This run uses the ASAP7 PDK with modified .lib files. The gates' delay, capacitance and power values were changed, so the results differ from those of the original ASAP7. The other PDK files (.lef, .gds, wire RC) are unchanged.

File: src/rtl/countdown_timer_ctrl_if.sv
// Control/status bundle between software-side control logic and the
// countdown timer controller.
interface countdown_timer_ctrl_if #(
  parameter int WIDTH = 4
);
  logic             start;
  logic             pause;
  logic             abort;
  logic             auto_reload;
  logic [WIDTH-1:0] load_val;
  logic [WIDTH-1:0] count;
  logic             tick;
  logic             busy;
  logic             paused;
  logic             done;

  // Control side: issues commands, observes counter status.
  modport master (
    output start, pause, abort, auto_reload, load_val,
    input  count, tick, busy, paused, done
  );

  // Timer side: accepts commands, reports counter status.
  modport slave (
    input  start, pause, abort, auto_reload, load_val,
    output count, tick, busy, paused, done
  );
endinterface

File: src/rtl/countdown_timer_ctrl.sv
// Countdown timer controller: loads a start value, decrements once every
// PRESCALE running cycles, supports pause, abort and auto-reload, and
// strobes done for the single cycle spent at terminal count.
module countdown_timer_ctrl #(
  parameter int WIDTH    = 4,
  parameter int PRESCALE = 4
) (
  input logic                  clk,
  input logic                  reset,
  countdown_timer_ctrl_if.slave bus
);

  // A single-cycle prescaler still needs one bit; it simply stays at zero.
  localparam int              PS_W    = (PRESCALE > 1) ? $clog2(PRESCALE) : 1;
  localparam logic [PS_W-1:0] PS_LAST = PS_W'(PRESCALE - 1);

  typedef enum logic [1:0] {
    IDLE = 2'd0,
    RUN  = 2'd1,
    HOLD = 2'd2,
    DONE = 2'd3
  } state_t;

  state_t           state_q, state_nx;
  logic [WIDTH-1:0] count_q, count_nx;
  logic [PS_W-1:0]  psc_q, psc_nx;
  logic             busy_q, paused_q, done_q;
  logic             tick_w;
  logic             load_nz;

  assign load_nz = (bus.load_val != '0);

  // A step happens only while running undisturbed with the prescaler at its last phase.
  assign tick_w = (state_q == RUN) && !bus.abort && !bus.pause && (psc_q == PS_LAST);

  assign bus.count  = count_q;
  assign bus.tick   = tick_w;
  assign bus.busy   = busy_q;
  assign bus.paused = paused_q;
  assign bus.done   = done_q;

  // State, counter, prescaler and flag registers; flags decode the next state
  // so they change on the same edge as the state itself.
  always_ff @(posedge clk or posedge reset) begin
    if (reset) begin
      state_q  <= IDLE;
      count_q  <= '0;
      psc_q    <= '0;
      busy_q   <= 1'b0;
      paused_q <= 1'b0;
      done_q   <= 1'b0;
    end else begin
      state_q  <= state_nx;
      count_q  <= count_nx;
      psc_q    <= psc_nx;
      busy_q   <= (state_nx == RUN) || (state_nx == HOLD);
      paused_q <= (state_nx == HOLD);
      done_q   <= (state_nx == DONE);
    end
  end

  // Next-state, counter and prescaler update; abort outranks pause, which
  // outranks stepping or starting.
  always_comb begin
    state_nx = state_q;
    count_nx = count_q;
    psc_nx   = psc_q;
    unique case (state_q)
      IDLE: begin
        if (bus.abort) begin
          count_nx = '0;
        end else if (bus.start) begin
          if (load_nz) begin
            count_nx = bus.load_val;
            psc_nx   = '0;
            state_nx = RUN;
          end else begin
            state_nx = DONE;
          end
        end
      end
      RUN: begin
        if (bus.abort) begin
          count_nx = '0;
          psc_nx   = '0;
          state_nx = IDLE;
        end else if (bus.pause) begin
          state_nx = HOLD;
        end else if (tick_w) begin
          psc_nx = '0;
          if (count_q == WIDTH'(1)) begin
            count_nx = '0;
            state_nx = DONE;
          end else if (count_q != '0) begin
            count_nx = count_q - WIDTH'(1);
          end
        end else begin
          psc_nx = psc_q + PS_W'(1);
        end
      end
      HOLD: begin
        if (bus.abort) begin
          count_nx = '0;
          psc_nx   = '0;
          state_nx = IDLE;
        end else if (!bus.pause) begin
          state_nx = RUN;
        end
      end
      DONE: begin
        if (!bus.abort && bus.auto_reload && load_nz) begin
          count_nx = bus.load_val;
          psc_nx   = '0;
          state_nx = RUN;
        end else begin
          state_nx = IDLE;
          if (bus.abort) count_nx = '0;
        end
      end
      default: state_nx = IDLE;
    endcase
  end

endmodule

File: src/flat_wrapper.sv
// flat-port wrapper written by rule: the top's interface ports become plain ports
module countdown_timer_ctrl_flat 
#(
  parameter int WIDTH    = 4,
  parameter int PRESCALE = 4
)
  (clk, reset, bus_start, bus_pause, bus_abort, bus_auto_reload, bus_load_val, bus_count, bus_tick, bus_busy, bus_paused, bus_done);
  countdown_timer_ctrl_if #(.WIDTH(WIDTH)) bus_i ();
  input logic clk;
  input logic reset;
  input wire logic [$bits(bus_i.start)-1:0] bus_start;
  input wire logic [$bits(bus_i.pause)-1:0] bus_pause;
  input wire logic [$bits(bus_i.abort)-1:0] bus_abort;
  input wire logic [$bits(bus_i.auto_reload)-1:0] bus_auto_reload;
  input wire logic [$bits(bus_i.load_val)-1:0] bus_load_val;
  output wire logic [$bits(bus_i.count)-1:0] bus_count;
  output wire logic [$bits(bus_i.tick)-1:0] bus_tick;
  output wire logic [$bits(bus_i.busy)-1:0] bus_busy;
  output wire logic [$bits(bus_i.paused)-1:0] bus_paused;
  output wire logic [$bits(bus_i.done)-1:0] bus_done;
  assign bus_i.start = bus_start;
  assign bus_i.pause = bus_pause;
  assign bus_i.abort = bus_abort;
  assign bus_i.auto_reload = bus_auto_reload;
  assign bus_i.load_val = bus_load_val;
  assign bus_count = bus_i.count;
  assign bus_tick = bus_i.tick;
  assign bus_busy = bus_i.busy;
  assign bus_paused = bus_i.paused;
  assign bus_done = bus_i.done;
  countdown_timer_ctrl #(.WIDTH(WIDTH), .PRESCALE(PRESCALE)) u_core (.clk(clk), .reset(reset), .bus(bus_i));
endmodule
File: config.mk
export PLATFORM = asap7
export DESIGN_NAME = countdown_timer_ctrl_flat
export DESIGN_NICKNAME = d
export VERILOG_FILES = /design/src/rtl/countdown_timer_ctrl_if.sv /design/src/rtl/countdown_timer_ctrl.sv /design/src/flat_wrapper.sv
export SDC_FILE = /design/constraint.sdc
export NUM_CORES = 1
export LEC_CHECK = 0
export BUFFER_PORTS_ARGS = -buffer_cell BUFx2_ASAP7_75t_R
export CORE_MARGIN = 1
export CORE_UTILIZATION = 49
export CORNER = WC
export CTS_BUF_LIST = BUFx16f_ASAP7_75t_R
export CTS_CLUSTER_DIAMETER = 20
export CTS_CLUSTER_SIZE = 30
export DETAILED_ROUTE_END_ITERATION = 16
export PLACE_DENSITY = 0.76
export SYNTH_ARGS = -nofsm -noshare
export SYNTH_HDL_FRONTEND = slang
export SYNTH_SLANG_ARGS = --single-unit
export WC_NLDM_LIB_FILES = /design/modified/asap7sc7p5t_AO_RVT_SS_nldm_211120.lib /design/modified/asap7sc7p5t_INVBUF_RVT_SS_nldm_220122.lib /design/modified/asap7sc7p5t_OA_RVT_SS_nldm_211120.lib /design/modified/asap7sc7p5t_SIMPLE_RVT_SS_nldm_211120.lib /design/modified/asap7sc7p5t_SEQ_RVT_SS_nldm_220123.lib
File: constraint.sdc
# times in ps, capacitances in fF
create_clock -name clk -period 300 [get_ports clk]
set_input_delay 60 -clock clk [delete_from_list [all_inputs] [get_ports clk]]
set_output_delay 60 -clock clk [all_outputs]
set_load 2 [all_outputs]
File: asap7_excerpts/config.mk
# From asap7/config.mk (excerpt)
# A value set with ?= is a default, which the design's own settings replace.
export DONT_USE_CELLS          = *x1p*_ASAP7* *xp*_ASAP7*
export DONT_USE_CELLS          += SDF* ICG*
export MIN_ROUTING_LAYER       ?= M2
export MIN_CLK_ROUTING_LAYER   ?= M4
export MAX_ROUTING_LAYER       ?= M7
File: asap7_excerpts/tech.lef
# From asap7/lef/asap7_tech_1x_201209.lef (excerpt)
LAYER M2
  TYPE ROUTING ;
  DIRECTION HORIZONTAL ;
  WIDTH 0.018 ;
  PITCH 0.045 0.036 ;
END M2
LAYER M3
  TYPE ROUTING ;
  DIRECTION VERTICAL ;
  PITCH 0.036 ;
  WIDTH 0.018 ;
END M3
LAYER M4
  TYPE ROUTING ;
  DIRECTION HORIZONTAL ;
  PITCH 0.048 ;
  WIDTH 0.024 ;
END M4
LAYER M5
  TYPE ROUTING ;
  DIRECTION VERTICAL ;
  PITCH 0.048 ;
  WIDTH 0.024 ;
END M5
LAYER M6
  TYPE ROUTING ;
  DIRECTION HORIZONTAL ;
  PITCH 0.064 ;
  WIDTH 0.032 ;
END M6
LAYER M7
  TYPE ROUTING ;
  DIRECTION VERTICAL ;
  PITCH 0.064 ;
  WIDTH 0.032 ;
  TYPE ROUTING ;
  DIRECTION VERTICAL ;
END M7
# From asap7/lef/asap7sc7p5t_28_R_1x_220121a.lef (excerpt)
SITE asap7sc7p5t
  CLASS CORE ;
  SIZE 0.054 BY 0.270 ;
END asap7sc7p5t
File: asap7_excerpts/setRC.tcl
# From asap7/setRC.tcl (excerpt)
# kohm/um and fF/um, for estimates until the routed wires are extracted.
set_layer_rc -layer M2 -resistance 4.62311E-02 -capacitance 1.84542E-01
set_layer_rc -layer M3 -resistance 3.63251E-02 -capacitance 1.53955E-01
set_layer_rc -layer M4 -resistance 2.03083E-02 -capacitance 1.89434E-01
set_layer_rc -layer M5 -resistance 1.93005E-02 -capacitance 1.71593E-01
set_layer_rc -layer M6 -resistance 1.18619E-02 -capacitance 1.76146E-01
set_layer_rc -layer M7 -resistance 1.25311E-02 -capacitance 1.47030E-01
set_wire_rc -signal -resistance 3.23151E-02 -capacitance 1.73323E-01
set_wire_rc -clock -resistance 5.13971E-02 -capacitance 1.44549E-01
File: asap7_excerpts/modified/cells.lib
/* Modified .lib (not the original ASAP7 values) */
/* An excerpt, not the whole library; the values are the modified ones that the flow read. It holds,
   for a selection of cell families, the type with the most instances after synthesis of the first
   run. Some cells of the worst setup path after synthesis of the first run are included. Some of
   that path's arcs have their delay table, with only the index points near the path's slews and
   loads. Of an arc's conditions, only those that set its delay on the path are kept. The other
   tables are samples, cut to their first index points. All files have the units and conditions of
   the first. Other cells, attributes and tables are omitted. */
/* /design/modified/asap7sc7p5t_AO_RVT_SS_nldm_211120.lib (modified) */
library (asap7sc7p5t_AO_RVT_SS_nldm_211120) {
  delay_model : table_lookup;
  capacitive_load_unit (1,ff);
  leakage_power_unit : "1pW";
  time_unit : "1ps";
  voltage_unit : "1V";
  input_threshold_pct_fall : 50;
  input_threshold_pct_rise : 50;
  nom_voltage : 0.63;
  output_threshold_pct_fall : 50;
  output_threshold_pct_rise : 50;
  slew_lower_threshold_pct_fall : 10;
  slew_lower_threshold_pct_rise : 10;
  slew_upper_threshold_pct_fall : 90;
  slew_upper_threshold_pct_rise : 90;
  lu_table_template (delay_template_7x7_x1) {
    variable_1 : input_net_transition;
    variable_2 : total_output_net_capacitance;
  }
  power_lut_template (power_template_7x7_x1) {
    variable_1 : input_transition_time;
    variable_2 : total_output_net_capacitance;
  }
  cell (AO21x1_ASAP7_75t_R) {
    area : 0.08748;
    leakage_power () {
      value : 1547.7;
    }
    pin (Y) {
      direction : output;
      function : "(A1 * A2) + (B)";
      internal_power () {
        related_pin : "B";
        when : "(!A1 * !A2)";
        rise_power (power_template_7x7_x1) {
          index_1 ("5, 10, 20");
          index_2 ("0.72, 1.44");
          values ( \
            "0.124677, 0.128767", \
            "0.121065, 0.125314", \
            "0.114425, 0.118184" \
          );
        }
      }
    }
    pin (A1) {
      direction : input;
      capacitance : 0.565957;
      rise_capacitance : 0.565957;
      fall_capacitance : 0.557766;
    }
    pin (A2) {
      direction : input;
      capacitance : 0.581077;
      rise_capacitance : 0.580815;
      fall_capacitance : 0.581077;
    }
    pin (B) {
      direction : input;
      capacitance : 0.582055;
      rise_capacitance : 0.577875;
      fall_capacitance : 0.582055;
    }
  }
  cell (AO32x2_ASAP7_75t_R) {
    area : 0.13122;
    pin (Y) {
      direction : output;
      function : "(A1 * A2 * A3) + (B1 * B2)";
      timing () {
        related_pin : "B1";
        timing_sense : positive_unate;
        timing_type : combinational;
        when : "(A1 * A2 * !A3 * B2)";
        cell_rise (delay_template_7x7_x1) {
          index_1 ("10, 20, 40");
          index_2 ("1.44, 2.88");
          values ( \
            "32.33, 37.6555", \
            "34.7054, 40.0236", \
            "40.0539, 45.3516" \
          );
        }
      }
    }
    pin (A1) {
      direction : input;
      capacitance : 0.520527;
      rise_capacitance : 0.517467;
      fall_capacitance : 0.520527;
    }
    pin (A2) {
      direction : input;
      capacitance : 0.421636;
      rise_capacitance : 0.421636;
      fall_capacitance : 0.418177;
    }
    pin (A3) {
      direction : input;
      capacitance : 0.4736;
      rise_capacitance : 0.4736;
      fall_capacitance : 0.469159;
    }
    pin (B1) {
      direction : input;
      capacitance : 0.458668;
      rise_capacitance : 0.45855;
      fall_capacitance : 0.458668;
    }
    pin (B2) {
      direction : input;
      capacitance : 0.410641;
      rise_capacitance : 0.410641;
      fall_capacitance : 0.40666;
    }
  }
}
/* /design/modified/asap7sc7p5t_INVBUF_RVT_SS_nldm_220122.lib (modified) */
library (asap7sc7p5t_INVBUF_RVT_SS_nldm_211120) {
  lu_table_template (delay_template_7x7_x1) {
    variable_1 : input_net_transition;
    variable_2 : total_output_net_capacitance;
  }
  power_lut_template (power_template_7x7_x1) {
    variable_1 : input_transition_time;
    variable_2 : total_output_net_capacitance;
  }
  cell (BUFx2_ASAP7_75t_R) {
    area : 0.0729;
    leakage_power () {
      value : 3074.02;
    }
    pin (Y) {
      direction : output;
      function : "A";
      timing () {
        related_pin : "A";
        timing_sense : positive_unate;
        timing_type : combinational;
        cell_fall (delay_template_7x7_x1) {
          index_1 ("5, 10, 20, 40");
          index_2 ("2.88, 5.76");
          values ( \
            "23.6062, 29.3729", \
            "24.8013, 30.5762", \
            "27.4531, 33.2203", \
            "32.5912, 38.3354" \
          );
        }
      }
    }
    pin (A) {
      direction : input;
      capacitance : 0.55715;
      rise_capacitance : 0.55715;
      fall_capacitance : 0.557013;
    }
  }
  cell (INVx1_ASAP7_75t_R) {
    area : 0.04374;
    leakage_power () {
      value : 799.089;
    }
    pin (Y) {
      direction : output;
      function : "!A";
      internal_power () {
        related_pin : "A";
        rise_power (power_template_7x7_x1) {
          index_1 ("5, 10, 20");
          index_2 ("0.72, 1.44");
          values ( \
            "0.137106, 0.139223", \
            "0.133187, 0.136204", \
            "0.128696, 0.130782" \
          );
        }
      }
    }
    pin (A) {
      direction : input;
      capacitance : 0.520889;
      rise_capacitance : 0.520889;
      fall_capacitance : 0.520301;
    }
  }
  cell (INVx4_ASAP7_75t_R) {
    area : 0.08748;
    pin (Y) {
      direction : output;
      function : "!A";
      timing () {
        related_pin : "A";
        timing_sense : negative_unate;
        timing_type : combinational;
        cell_fall (delay_template_7x7_x1) {
          index_1 ("20, 40, 80");
          index_2 ("2.88, 5.76");
          values ( \
            "14.1508, 18.7264", \
            "19.068, 25.515", \
            "25.7176, 34.6895" \
          );
        }
      }
    }
    pin (A) {
      direction : input;
      capacitance : 1.95385;
      rise_capacitance : 1.95385;
      fall_capacitance : 1.95213;
    }
  }
}
/* /design/modified/asap7sc7p5t_OA_RVT_SS_nldm_211120.lib (modified) */
library (asap7sc7p5t_OA_RVT_SS_nldm_211120) {
  lu_table_template (delay_template_7x7_x1) {
    variable_1 : input_net_transition;
    variable_2 : total_output_net_capacitance;
  }
  cell (OA222x2_ASAP7_75t_R) {
    area : 0.17496;
    pin (Y) {
      direction : output;
      function : "(A1 * B1 * C1) + (A1 * B1 * C2) + (A1 * B2 * C1) + (A1 * B2 * C2) + (A2 * B1 * C1) + (A2 * B1 * C2) + (A2 * B2 * C1) + (A2 * B2 * C2)";
      timing () {
        related_pin : "A1";
        timing_sense : positive_unate;
        timing_type : combinational;
        when : "(!A2 * !B1 * B2 * !C1 * C2)";
        cell_fall (delay_template_7x7_x1) {
          index_1 ("10, 20, 40");
          index_2 ("1.44, 2.88");
          values ( \
            "30.4078, 34.4573", \
            "32.2351, 36.3361", \
            "36.4583, 40.546" \
          );
        }
      }
    }
    pin (A1) {
      direction : input;
      capacitance : 0.47102;
      rise_capacitance : 0.470568;
      fall_capacitance : 0.47102;
    }
    pin (A2) {
      direction : input;
      capacitance : 0.433104;
      rise_capacitance : 0.429962;
      fall_capacitance : 0.433104;
    }
    pin (B1) {
      direction : input;
      capacitance : 0.432551;
      rise_capacitance : 0.432551;
      fall_capacitance : 0.428595;
    }
    pin (B2) {
      direction : input;
      capacitance : 0.395295;
      rise_capacitance : 0.395295;
      fall_capacitance : 0.394719;
    }
    pin (C1) {
      direction : input;
      capacitance : 0.435526;
      rise_capacitance : 0.435526;
      fall_capacitance : 0.430735;
    }
    pin (C2) {
      direction : input;
      capacitance : 0.409659;
      rise_capacitance : 0.409659;
      fall_capacitance : 0.408337;
    }
  }
  cell (OAI21x1_ASAP7_75t_R) {
    area : 0.11664;
    leakage_power () {
      value : 2195.59;
    }
    pin (Y) {
      direction : output;
      function : "(!A1 * !A2) + (!B)";
    }
    pin (A1) {
      direction : input;
      capacitance : 0.884286;
      rise_capacitance : 0.884286;
      fall_capacitance : 0.875893;
    }
    pin (A2) {
      direction : input;
      capacitance : 0.751956;
      rise_capacitance : 0.751956;
      fall_capacitance : 0.750349;
    }
    pin (B) {
      direction : input;
      capacitance : 1.0041;
      rise_capacitance : 1.00331;
      fall_capacitance : 1.0041;
    }
  }
}
/* /design/modified/asap7sc7p5t_SIMPLE_RVT_SS_nldm_211120.lib (modified) */
library (asap7sc7p5t_SIMPLE_RVT_SS_nldm_211120) {
  lu_table_template (delay_template_7x7_x1) {
    variable_1 : input_net_transition;
    variable_2 : total_output_net_capacitance;
  }
  cell (AND3x1_ASAP7_75t_R) {
    area : 0.08748;
    leakage_power () {
      value : 2080.76;
    }
    pin (Y) {
      direction : output;
      function : "(A * B * C)";
      timing () {
        related_pin : "A";
        timing_sense : positive_unate;
        timing_type : combinational;
        cell_rise (delay_template_7x7_x1) {
          index_1 ("5, 10");
          index_2 ("0.72, 1.44, 2.88");
          values ( \
            "22.0068, 26.0102, 32.9555", \
            "22.8375, 26.8173, 33.7824" \
          );
        }
      }
    }
    pin (A) {
      direction : input;
      capacitance : 0.510261;
      rise_capacitance : 0.508753;
      fall_capacitance : 0.510261;
    }
    pin (B) {
      direction : input;
      capacitance : 0.475354;
      rise_capacitance : 0.475354;
      fall_capacitance : 0.466845;
    }
    pin (C) {
      direction : input;
      capacitance : 0.474619;
      rise_capacitance : 0.474619;
      fall_capacitance : 0.464466;
    }
  }
  cell (NAND2x1_ASAP7_75t_R) {
    area : 0.08748;
    leakage_power () {
      value : 1784.83;
    }
    pin (Y) {
      direction : output;
      function : "(!A) + (!B)";
      timing () {
        related_pin : "A";
        timing_sense : negative_unate;
        timing_type : combinational;
        cell_rise (delay_template_7x7_x1) {
          index_1 ("5, 10");
          index_2 ("0.72, 1.44, 2.88");
          values ( \
            "11.775, 15.5087, 22.8188", \
            "13.0684, 16.8342, 24.1746" \
          );
        }
      }
    }
    pin (A) {
      direction : input;
      capacitance : 0.961895;
      rise_capacitance : 0.961895;
      fall_capacitance : 0.928117;
    }
    pin (B) {
      direction : input;
      capacitance : 0.961422;
      rise_capacitance : 0.961326;
      fall_capacitance : 0.961422;
    }
  }
  cell (NOR3x1_ASAP7_75t_R) {
    area : 0.16038;
    leakage_power () {
      value : 2326.17;
    }
    pin (Y) {
      direction : output;
      function : "(!A * !B * !C)";
      timing () {
        related_pin : "A";
        timing_sense : negative_unate;
        timing_type : combinational;
        cell_rise (delay_template_7x7_x1) {
          index_1 ("5, 10, 20");
          index_2 ("0.72, 1.44");
          values ( \
            "10.8391, 14.595", \
            "11.6704, 15.467", \
            "13.6988, 17.3902" \
          );
        }
      }
    }
    pin (A) {
      direction : input;
      capacitance : 1.37268;
      rise_capacitance : 1.37268;
      fall_capacitance : 1.36746;
    }
    pin (B) {
      direction : input;
      capacitance : 1.33061;
      rise_capacitance : 1.29072;
      fall_capacitance : 1.33061;
    }
    pin (C) {
      direction : input;
      capacitance : 1.28053;
      rise_capacitance : 1.23282;
      fall_capacitance : 1.28053;
    }
  }
  cell (OR3x1_ASAP7_75t_R) {
    area : 0.08748;
    leakage_power () {
      value : 1862.7;
    }
    pin (Y) {
      direction : output;
      function : "(A) + (B) + (C)";
      timing () {
        related_pin : "A";
        timing_sense : positive_unate;
        timing_type : combinational;
        cell_fall (delay_template_7x7_x1) {
          index_1 ("20, 40");
          index_2 ("0.72, 1.44");
          values ( \
            "52.7366, 59.4771", \
            "59.4999, 66.1985" \
          );
        }
      }
    }
    pin (A) {
      direction : input;
      capacitance : 0.444835;
      rise_capacitance : 0.444835;
      fall_capacitance : 0.444236;
    }
    pin (B) {
      direction : input;
      capacitance : 0.413831;
      rise_capacitance : 0.40849;
      fall_capacitance : 0.413831;
    }
    pin (C) {
      direction : input;
      capacitance : 0.414253;
      rise_capacitance : 0.407017;
      fall_capacitance : 0.414253;
    }
  }
  cell (TIEHIx1_ASAP7_75t_R) {
    area : 0.04374;
    leakage_power () {
      value : 2.15547;
    }
    pin (H) {
      direction : output;
      function : "1";
    }
  }
  cell (XNOR2x2_ASAP7_75t_R) {
    area : 0.16038;
    leakage_power () {
      value : 4001.55;
    }
    pin (Y) {
      direction : output;
      function : "(A * B) + (!A * !B)";
      timing () {
        related_pin : "A";
        timing_sense : positive_unate;
        timing_type : combinational;
        when : "B";
        cell_rise (delay_template_7x7_x1) {
          index_1 ("5, 10, 20");
          index_2 ("1.44, 2.88, 5.76");
          values ( \
            "33.5149, 39.7001, 50.3871", \
            "34.9058, 41.0932, 51.7812", \
            "37.6472, 43.8232, 54.5145" \
          );
        }
      }
    }
    pin (A) {
      direction : input;
      capacitance : 0.80295;
      rise_capacitance : 0.802226;
      fall_capacitance : 0.80295;
    }
    pin (B) {
      direction : input;
      capacitance : 0.764324;
      rise_capacitance : 0.764324;
      fall_capacitance : 0.688547;
    }
  }
}
/* /design/modified/asap7sc7p5t_SEQ_RVT_SS_nldm_220123.lib (modified) */
library (asap7sc7p5t_SEQ_RVT_SS_nldm_220123) {
  lu_table_template (delay_template_7x7) {
    variable_1 : input_net_transition;
    variable_2 : total_output_net_capacitance;
  }
  power_lut_template (passive_power_template_7x1) {
    variable_1 : input_transition_time;
  }
  cell (DFFASRHQNx1_ASAP7_75t_R) {
    area : 0.37908;
    leakage_power () {
      value : 4084.48;
    }
    pin (QN) {
      direction : output;
      function : "IQN";
      timing () {
        related_pin : "CLK";
        timing_sense : non_unate;
        timing_type : rising_edge;
        cell_rise (delay_template_7x7) {
          index_1 ("5, 10");
          index_2 ("5.76, 11.52");
          values ( \
            "88.3109, 117.018", \
            "89.6813, 118.39" \
          );
        }
      }
    }
    pin (CLK) {
      direction : input;
      capacitance : 0.429642;
      rise_capacitance : 0.429642;
      fall_capacitance : 0.429062;
      internal_power () {
        when : "(!D * !RESETN * !SETN * !QN)";
        rise_power (passive_power_template_7x1) {
          index_1 ("5, 10, 20");
          values ( \
            "0.337506, 0.335007, 0.331048" \
          );
        }
      }
    }
    pin (D) {
      direction : input;
      capacitance : 0.522533;
      rise_capacitance : 0.522533;
      fall_capacitance : 0.516476;
    }
    pin (RESETN) {
      direction : input;
      capacitance : 0.696985;
      rise_capacitance : 0.696985;
      fall_capacitance : 0.694055;
    }
    pin (SETN) {
      direction : input;
      capacitance : 1.01615;
      rise_capacitance : 1.01615;
      fall_capacitance : 1.01564;
    }
    ff (IQN,IQNN) {
      clear : "!SETN";
      clocked_on : "CLK";
      next_state : "!D";
      preset : "!RESETN";
    }
  }
}
Results with the modified .lib:
Use of the excerpt's cells after synthesis of the first run
cells by type
  cell type                      number  area of all instances (um^2)
  INVx1                          14      0.612
  DFFASRHQNx1                    11      4.170
  AO21x1                         7       0.612
  AND3x1                         6       0.525
  OR3x1                          5       0.437
  NAND2x1                        4       0.350
  OAI21x1                        3       0.350
  BUFx2                          3       0.219
  OA222x2                        1       0.175
  NOR3x1                         1       0.160
  XNOR2x2                        1       0.160
  AO32x2                         1       0.131
  INVx4                          1       0.087
  TIEHIx1                        1       0.044
  types not in the excerpt (17)  31      3.499
  total                          90      11.533

Slew, load and delay along the worst setup path after synthesis of the first run
Ideal clock, no wire load.

launch
  path type = reg2reg
  clock arrival at the launching flip-flop = 0.0 ps

arcs
  cell type    pins       transitions   input slew (ps)  fanout  output load (fF)  arc delay (ps)  output arrival (ps)
  DFFASRHQNx1  CLK -> QN  rise -> rise  0.0              9       6.22              89.2            89.2
  INVx4        A -> Y     rise -> fall  79.2             6       3.42              27.3            116.5
  OR3x1        A -> Y     fall -> fall  29.2             1       0.56              54.3            170.8
  BUFx2        A -> Y     fall -> fall  21.1             5       3.95              29.9            200.7
  OA222x2      A1 -> Y    fall -> fall  19.6             1       0.56              29.7            230.4
  BUFx2        A -> Y     fall -> fall  11.2             4       3.88              27.1            257.5
  OAI21x1      B -> Y     fall -> rise  19.4             1       0.46              8.0             265.4
  AO32x2       B1 -> Y    rise -> rise  13.9             1       0.52              29.9            295.3

at the end point
  arrival time = 295.3 ps
  required time = 274.6 ps
  setup slack = -20.7 ps

Results with the modified .lib:
==> results of run 1 <==
==> worst max-delay path, stage by stage, from the launching register on <==
cell and delay, ps:
DFFASRHQNx1 65, OR2x2 50, OR3x1 69, NOR3x1 23, BUFx3 24
==> sequential cells by signal (all words and copies together) (netlist names) <==
register and flops:
u_core.psc_q 2, u_core.bus.busy 1, u_core.bus.done 1, u_core.bus.count 4, u_core.bus.paused 1, u_core.state_q 2
==> synth_stat cells (2+ instances only) <==
cell type and number:
AND5x1 2, OA21x2 3, AOI21x1 4, OR2x2 4
OR3x1 5, DFFASRHQNx1 11, OAI22x1 2, NAND2x1 4
INVx2 2, INVx1 14, BUFx6f 2, AO21x1 7
AND2x2 3, BUFx2 3, AND3x1 6, OAI21x1 3
==> kinds of logic (layout without fill, tap and decap cells) <==
| kind of cell | Yosys count | in the layout |
|---|---|---|
| other cells | 1 | 11 |
| simple gates | 29 | 29 |
| flops | 11 | 11 |
| compound gates | 26 | 26 |
| buf+inv | 22 | 56 |
| xor+xnor | 1 | 1 |
==> final timing paths <==
| kind | to | cells after the start | start | slack, ps |
|---|---|---|---|---|
| max | bus_tick | 4 | u_core.state_q[0]$_DFF_PP0_ | -27 |
| min | u_core.bus.paused$_DFF_PP0_ | 2 | bus_pause | 55 |
| max in group asynchronous | u_core.psc_q[1]$_DFFE_PP0P_ | 2 | reset | 202 |
| min in group asynchronous | u_core.bus.count[3]$_DFFE_PP0P_ | 2 | reset | 73 |
| min reg2reg | u_core.bus.count[1]$_DFFE_PP0P_ | 1 | u_core.bus.count[1]$_DFFE_PP0P_ | 74 |
| max reg2reg | u_core.psc_q[1]$_DFFE_PP0P_ | 6 | u_core.state_q[0]$_DFF_PP0_ | -22 |
==> timing repair <==
item	4_1_cts	5_1_grt
endpoints found under the setup margin	4	3
hold buffers	0	0
gates resized for setup	3	0
gates cloned	0	0
setup buffers	1	0
pin swaps	3	1
==> cell type report <==
cell class / count / area [um2]
timing repair buffer: 35 / 2.58
sequential: 11 / 4.17
inverter: 17 / 0.831
fill: 124 / 5.92
multi-input combinational: 56 / 6.08
clock buffer: 3 / 0.962
tie: 11 / 0.481
clock inverter: 1 / 0.0437
tap: 34 / 0.991
==> metal layers <==
metal  global-route usage, %  vias to the layer above
M7                         0                        -
M6                         0                        0
M5                      3.77                        0
M4                      1.97                       16
M3                      14.5                       67
M2                      13.1                      528
M1                         -                      387
==> report_power, final <==
part           leakage [nW]  internal, mW  switching (mW)
combinational           182        0.0393          0.0318
sequential             23.0        0.0542         0.00476
clock                  35.0        0.0731          0.0160
total                   240         0.167          0.0525
==> results.json, run 1 <==
{
  "status": "finished with violations",
  "violations": "negative setup slack",
  "synthAdderAreaFrac_pct": 0,
  "die_y_um": 6.85,
  "portBuffers": 17,
  "wl_per_cell_um": 1.49,
  "cts-root-buf": "BUFx16f",
  "core_area_um2": 22.1,
  "leakagePower_nw": 240,
  "syn_to_final_growth_pct": 39.9,
  "vdd_drop_max_uv": 7740,
  "instances_no_fill": 168,
  "synth.area.top_cells": "DFFASRHQNx1 36%, AO21x1 5.3%, INVx1 5.3%",
  "clk_pin_slew_ps": 9,
  "utilization_pct": 73.2,
  "wl_m4_um": 22,
  "finalHoldViolations": 0,
  "p_total_mw": 0.219,
  "setup_ws_ps": -27.3,
  "yosys.area_share.simple_pct": 23.6,
  "power_density_nw_per_um2": 13600,
  "ys_types": 31,
  "start_kind": "flop",
  "final_common_cell": "BUFx2",
  "timing.final.crit_share_pct": 109,
  "start_util_pct": 52.3,
  "drt_iter0_drc": 14,
  "fmax_mhz": 3060,
  "yosysSeqAreaShare_pct": 36.2,
  "grt_pass1_wl_um": 420,
  "rsz0062_at_grt": "yes",
  "hold_slack_ps": 54.6,
  "finalInstanceArea_um2": 16.1,
  "crit_arrival_ps": 267,
  "gp_congestion": 0.503,
  "die_w_um": 6.85,
  "grt_start_max_net_pins": 12,
  "async_flop_share_pct": 100,
  "dpl.cell_count": 163,
  "yosys.area.top_type_share_pct": 36.2,
  "grt_pass1_vias": 977,
  "drc": 0,
  "fin_crit_ps": 327,
  "drive_gt1_share_pct": 41.8,
  "synth_seq_cells": 11,
  "slew_headroom_pct": 50.4,
  "yosysWarnings": 1,
  "finalSetupViolCount": 2,
  "finalSetupTns_ps": -48.9,
  "cts_tree": "built",
  "wl_um": 251,
  "die_area_um2": 46.9,
  "firstDrtPassIters": 2,
  "syn_inst": 90,
  "num_vias": 998,
  "critPathKind": "flop to output pin",
  "cts_buffer_depth": 2,
  "post-dp-hpwl_um": 202,
  "route.m3.wl_um": 134,
  "htree_levels": 1,
  "end_kind": "output pin",
  "top_level_ports": 18,
  "worst-endpoint-required_ps": 240,
  "highest_layer": "M5",
  "place_ws_ps": -9.64,
  "synth_xor_area_share_pct": 1.39,
  "syn_area_um2": 11.5,
  "cp_max_fo": 2,
  "m2_length_um": 81,
  "hold_path.class": "primary input to flop",
  "num_antenna_cells": 0,
  "postRouteAntennaNets": 0,
  "synth_compound_area_share_pct": 26.9,
  "final_nets": 145,
  "synth_comb_area_leader": "compound AO/OA/AOI/OAI gates",
  "ys.flop_type": "DFFASRHQNx1",
  "syn_avg_cell_area_um2": 0.128,
  "grt_overflow": 0,
  "synth_area_leader_cell": "DFFASRHQNx1",
  "clk_latency_ps": 35,
  "cts_sinks": 11,
  "drv_cap": 0,
  "finalMaxSlewViolations": 0,
  "final_cell_mix": "33 x BUFx2, 14 x INVx1, 11 x DFFASRHQNx1, 11 x TIEHIx1, 7 x AO21x1",
  "dpl_cell_area_um2": 14.9,
  "finClkSkew_ps": 0.953,
  "worstMarginPinSlew_ps": 159,
  "row_count": 17,
  "cts_made_buffers": 3,
  "grt_usage_pct": 6.85,
  "via_per_inst": 5.94
}
(Power assumes the default switching activity.)
==> run 2: changes to the inputs <==
ABC_AREA = 1   (was unset)
CAP_MARGIN = 0   (was unset)
CORE_UTILIZATION = 51   (was 49)
PLACE_DENSITY = 0.77   (was 0.76)
Results with the modified .lib:
==> results.json, run 2 <==
{
  "status": "finished clean",
  "num_antenna_cells": 0,
  "ys.flop_type": "DFFASRHQNx1",
  "vdd_drop_max_uv": 9970,
  "synth_seq_cells": 11,
  "core_area_um2": 26.6,
  "die_w_um": 7.26,
  "timing.final.crit_share_pct": 95.4,
  "yosys.area.top_type_share_pct": 29.6,
  "synth_comb_area_leader": "simple AND/OR/NAND/NOR gates",
  "worst-endpoint-required_ps": 240,
  "firstDrtPassIters": 1,
  "largest_reg_flops": 4,
  "cpMaxStageDelayCell": "DFFASRHQNx1",
  "grt_pass1_wl_um": 391,
  "final_cell_mix": "23 x OAI21x1, 19 x BUFx2, 16 x INVx1",
  "die_area_um2": 52.6,
  "wl_m4_um": 9,
  "yosysWarnings": 1,
  "start_kind": "flop",
  "grt_start_max_net_pins": 12,
  "clk_pin_slew_ps": 9,
  "gp_congestion": 0.491,
  "leakagePower_nw": 244,
  "drv_cap": 0,
  "yosys-top-cells-count": "23 x OAI21x1, 16 x INVx1, 12 x AND2x2, 12 x NAND2x1, 12 x NOR2x1",
  "wl_per_cell_um": 1.23,
  "drt_iter0_drc": 0,
  "switching_share_pct": 32.6,
  "clk_latency_ps": 35,
  "fmax_mhz": 3500,
  "rsz0062_at_grt": "no",
  "cts_made_buffers": 3,
  "post-dp-hpwl_um": 195,
  "critPathMaxStageDelay_ps": 87,
  "yosys.area_share.simple_pct": 33.3,
  "row_count": 19,
  "postRouteAntennaNets": 0,
  "power.switching_mw": 0.105,
  "cts-root-buf": "BUFx16f",
  "cp_cell_sequence": "AND3x4 -> NAND2x2 -> INVx1 -> BUFx2",
  "finalInstanceArea_um2": 17.6,
  "final_common_cell": "OAI21x1",
  "yosysSeqAreaShare_pct": 29.6,
  "top_level_ports": 18,
  "syn_inst": 116,
  "cts_sinks": 11,
  "cts_tree": "built",
  "slew_headroom_pct": 49.7,
  "synth.most_common_cell": "OAI21x1",
  "clkPwrFrac_pct": 28.8,
  "m2_length_um": 88,
  "power_frac_seq_pct": 25.9,
  "syn_to_final_growth_pct": 25.3,
  "syn_area_um2": 14.1,
  "num_vias": 1010,
  "dpl.cell_count": 180,
  "instances_no_fill": 185,
  "power_density_nw_per_um2": 18200,
  "grt_usage_pct": 6.05,
  "final_nets": 158,
  "finalSetupViolCount": 0,
  "fin_crit_ps": 286,
  "route.m3.wl_um": 115,
  "grt_pass1_vias": 940,
  "via_per_inst": 5.46,
  "worstMarginPinSlew_ps": 161,
  "cp_max_fo": 11,
  "async_flop_share_pct": 100,
  "start_util_pct": 53.0,
  "synth.area.top_cells": "DFFASRHQNx1 30%, OAI21x1 19%, AND2x2 7.5%",
  "nFillCells": 150,
  "hold_slack_ps": 50.5,
  "hold_path.class": "primary input to flop",
  "grt_overflow": 0,
  "finalHoldViolations": 0,
  "dpl_cell_area_um2": 16.5,
  "critPathKind": "flop to output pin",
  "drc": 0,
  "synth_area_leader_cell": "DFFASRHQNx1",
  "wl_um": 227,
  "drive_gt1_share_pct": 34.0,
  "finalMaxSlewViolations": 0,
  "portBuffers": 17,
  "cts_buffer_depth": 2,
  "syn_avg_cell_area_um2": 0.121,
  "finClkSkew_ps": 1.38,
  "end_kind": "output pin",
  "multi_input_area_um2": 8.27,
  "finalSetupTns_ps": 0,
  "seqCellArea_um2": 4.17,
  "ys_types": 20,
  "crit_arrival_ps": 226,
  "synthAdderAreaFrac_pct": 0,
  "synth_xor_area_share_pct": 0,
  "internal-power_mw": 0.216,
  "combPwrFrac_pct": 45.3,
  "htree_levels": 1,
  "die_y_um": 7.26,
  "synth_compound_area_share_pct": 25.4,
  "p_total_mw": 0.321
}
==> run 2: changes by cell type after synthesis, moves of 6 or more <==
cell     delta
OAI21x1    +20
AO21x1      -6
NOR2x1     +11
NAND2x1     +8
AND2x2      +9
==> run 2: final cells by class <==
type	instances	share of cell area [%]
Sequential cell	11	23.6
Inverter	24	6.78
Timing Repair Buffer	19	7.85
Clock inverter	1	0.413
Tie cell	11	2.73
Tap cell	38	6.28
Multi-Input combinational cell	78	46.9
Clock buffer	3	5.45
==> run 2: critical path: cells and delay by family, from the launching register on <==
family	cells	cell delay, ps
simple gates	2	65
flops	1	87
buf+inv	2	36
==> run 2: per-layer routing <==
| layer | vias to the layer above | track usage (%) | share of wire [%] |
|---|---|---|---|
| M5 | 0 | 3.90 | 6.6 |
| M4 | 16 | 1.38 | 4.0 |
| M6 | 0 | 0 | 0 |
| M1 | 411 | - | - |
| M7 | - | 0 | 0 |
| M3 | 32 | 12.1 | 51 |
| M2 | 551 | 12.3 | 39 |
==> run 2: kinds of logic after synthesis <==
group	Yosys count
flops	11
simple gates	47
compound gates	31
other cells	1
buf+inv	26
==> run 2: path summary, 6_finish.rpt <==
path	depth (start not counted)	from	slack, ps	to
setup / recovery	4	u_core.state_q[1]$_DFF_PP0_	14	bus_tick
hold / removal	3	bus_load_val[1]	51	u_core.bus.count[1]$_DFFE_PP0P_
setup reg to reg	8	u_core.state_q[0]$_DFF_PP0_	32	u_core.bus.count[2]$_DFFE_PP0P_
hold reg to reg	1	u_core.bus.count[3]$_DFFE_PP0P_	59	u_core.bus.count[3]$_DFFE_PP0P_
max in group asynchronous	2	reset	202	u_core.bus.count[0]$_DFFE_PP0P_
min in group asynchronous	2	reset	74	u_core.bus.count[3]$_DFFE_PP0P_
==> run 2: repair_timing <==
item,4_1_cts,5_1_grt
endpoints found under the setup margin,1,0
gates resized for setup,0,0
hold buffers,0,0
setup buffers,1,0
==> run 2: stage by stage <==
stage	utilization [%]	worst slack [ps]
floorplan	-	34.6
global placement	62.2	30.7
detailed placement	62.2	24.7
CTS	66.3	13.4
global route	66.3	7.01
finish	66.3	13.9
==> run 2: power by group through the flow <==
| stage | clock [mW] | sequential [mW] | combinational (mW) |
|---|---|---|---|
| 3_5_place_dp | 0 | 0.0859 | 0.142 |
| 2_1_floorplan | 0 | 0.0843 | 0.127 |
| 5_1_grt | 0.0935 | 0.0843 | 0.152 |
| 6_report | 0.0924 | 0.0832 | 0.145 |
| 4_1_cts | 0.0928 | 0.0834 | 0.146 |
| 3_3_place_gp | 0 | 0.0854 | 0.140 |
==> run 3: changes to the inputs <==
CORE_UTILIZATION = 54   (was 51)
GPL_ROUTABILITY_DRIVEN = 0   (was unset)
PLACE_DENSITY = 0.78   (was 0.77)
clock period = 364 ps   (was 300 ps; I/O delays follow)
Results with the modified .lib:
==> results.json, run 3 (synthesis gave the netlist of run 2 again) <==
{
  "hold_buffers": 0,
  "end_kind": "output pin",
  "via_per_inst": 5.33,
  "timing.final.crit_share_pct": 89.1,
  "cts_buffer_depth": 2,
  "drive_gt1_share_pct": 32.4,
  "cts_made_buffers": 3,
  "cpMaxStageDelayCell": "DFFASRHQNx1",
  "grt_pass1_vias": 980,
  "seqCellArea_um2": 4.17,
  "cts_setup_buffers": 0,
  "firstDrtPassIters": 2,
  "crit_arrival_ps": 251,
  "status": "finished clean",
  "grt_usage_pct": 6.64,
  "core_area_um2": 24.7,
  "largest_reg_flops": 4,
  "nFillCells": 152,
  "cp_cell_sequence": "INVx2 -> AND3x4 -> NAND2x2 -> INVx1 -> BUFx2",
  "critPathKind": "flop to output pin",
  "finalSetupViolCount": 0,
  "multi_input_area_um2": 8.27,
  "die_y_um": 7.11,
  "top_level_ports": 18,
  "cts_tree": "built",
  "wl_um": 237,
  "path_buf_inv": 3,
  "num_antenna_cells": 0,
  "grt_pass1_wl_um": 412,
  "worstMarginPinSlew_ps": 165,
  "grt_start_max_net_pins": 12,
  "drc": 0,
  "wl_per_cell_um": 1.31,
  "die_w_um": 7.11,
  "final_cell_mix": "23 x OAI21x1, 17 x INVx1, 17 x BUFx2",
  "syn_to_final_growth_pct": 23.6,
  "setup_ws_ps": 39.8,
  "worst-endpoint-required_ps": 291,
  "cts-root-buf": "BUFx16f",
  "drv_cap": 0,
  "crit_family": "flip-flops",
  "cts-resized-gates": 0,
  "finalSetupTns_ps": 0,
  "vdd_drop_max_uv": 8980,
  "num_vias": 965,
  "leakagePower_nw": 240,
  "postRouteAntennaNets": 0,
  "portBuffers": 17,
  "grt_overflow": 0,
  "die_area_um2": 50.5,
  "critPathMaxStageDelay_ps": 88,
  "fin_crit_ps": 324,
  "start_util_pct": 57.1,
  "place_ws_ps": 74.7,
  "hold_path.class": "flop to flop",
  "finClkSkew_ps": 1.05,
  "power_density_nw_per_um2": 15000,
  "clk_latency_ps": 35,
  "start_kind": "flop",
  "row_count": 18,
  "final_common_cell": "OAI21x1",
  "finalMaxSlewViolations": 0,
  "slew_headroom_pct": 48.5,
  "final_nets": 156,
  "clk_pin_slew_ps": 9,
  "finalHoldViolations": 0,
  "rsz0062_at_grt": "no",
  "post-dp-hpwl_um": 193,
  "drt_iter0_drc": 24,
  "htree_levels": 1,
  "cts_sinks": 11,
  "fmax_mhz": 3080,
  "cp_max_fo": 11
}
[run 3: changes by cell type in the layout (fill, tap and decap cells not counted)]
cell,previous run,this run
INVx3,1,0
BUFx2,19,17
INVx1,16,17
[run 3: worst paths after layout]
| check | from | slack, ps | cells past startpoint | to |
|---|---|---|---|---|
| setup / recovery | u_core.state_q[0]$_DFF_PP0_ | 40 | 5 | bus_tick |
| hold / removal | u_core.bus.count[3]$_DFFE_PP0P_ | 60 | 1 | u_core.bus.count[3]$_DFFE_PP0P_ |
| setup reg to reg | u_core.state_q[0]$_DFF_PP0_ | 86 | 6 | u_core.bus.count[3]$_DFFE_PP0P_ |
| hold reg to reg | u_core.bus.count[3]$_DFFE_PP0P_ | 60 | 1 | u_core.bus.count[3]$_DFFE_PP0P_ |
| max in group asynchronous | reset | 251 | 2 | u_core.bus.count[1]$_DFFE_PP0P_ |
| min in group asynchronous | reset | 89 | 2 | u_core.psc_q[1]$_DFFE_PP0P_ |
[run 3: power breakdown]
| part | internal, mW | switching (mW) |
|---|---|---|
| clock network | 0.0603 | 0.0138 |
| logic | 0.0562 | 0.0603 |
| registers | 0.0592 | 0.0111 |
[run 3: final cells by class]
class                           count  area share [%]
Clock buffer                        3            5.53
Clock inverter                      1           0.251
Inverter                           24            6.87
Multi-Input combinational cell     78            47.5
Sequential cell                    11            24.0
Tap cell                           36            6.03
Tie cell                           11            2.76
Timing Repair Buffer               17            7.12
[run 3: metal layers]
layer  wire [um]  up-vias  global-route usage, %
M1             -      407                      -
M2            84      497                   13.9
M3           119       45                   12.8
M4            21       16                   2.50
M5            11        0                   3.41
M6             0        0                      0
M7             0        -                      0
[run 3: worst reg2reg max path: stages (launching register included)]
cell and delay (ps):
DFFASRHQNx1 88, INVx2 33, AND3x4 43, OAI21x1 20, NAND2x2 31, NOR3x1 25, OAI21x1 13
[run 3: per-stage QoR]
| step | hold slack [ps] | total power [mW] | std cells | instance area [um2] | util, % |
|---|---|---|---|---|---|
| 2_1_floorplan | 57.0 | 0.174 | 126 | 14.5 | - |
| 3_3_place_gp | 59.1 | 0.186 | 177 | 16.4 | 66.5 |
| 3_5_place_dp | 59.9 | 0.187 | 177 | 16.4 | 66.5 |
| 4_1_cts | 60.1 | 0.262 | 181 | 17.4 | 70.6 |
| 5_1_grt | 62.9 | 0.270 | 181 | 17.4 | 70.6 |
| 6_report | 59.6 | 0.261 | 181 | 17.4 | 70.6 |
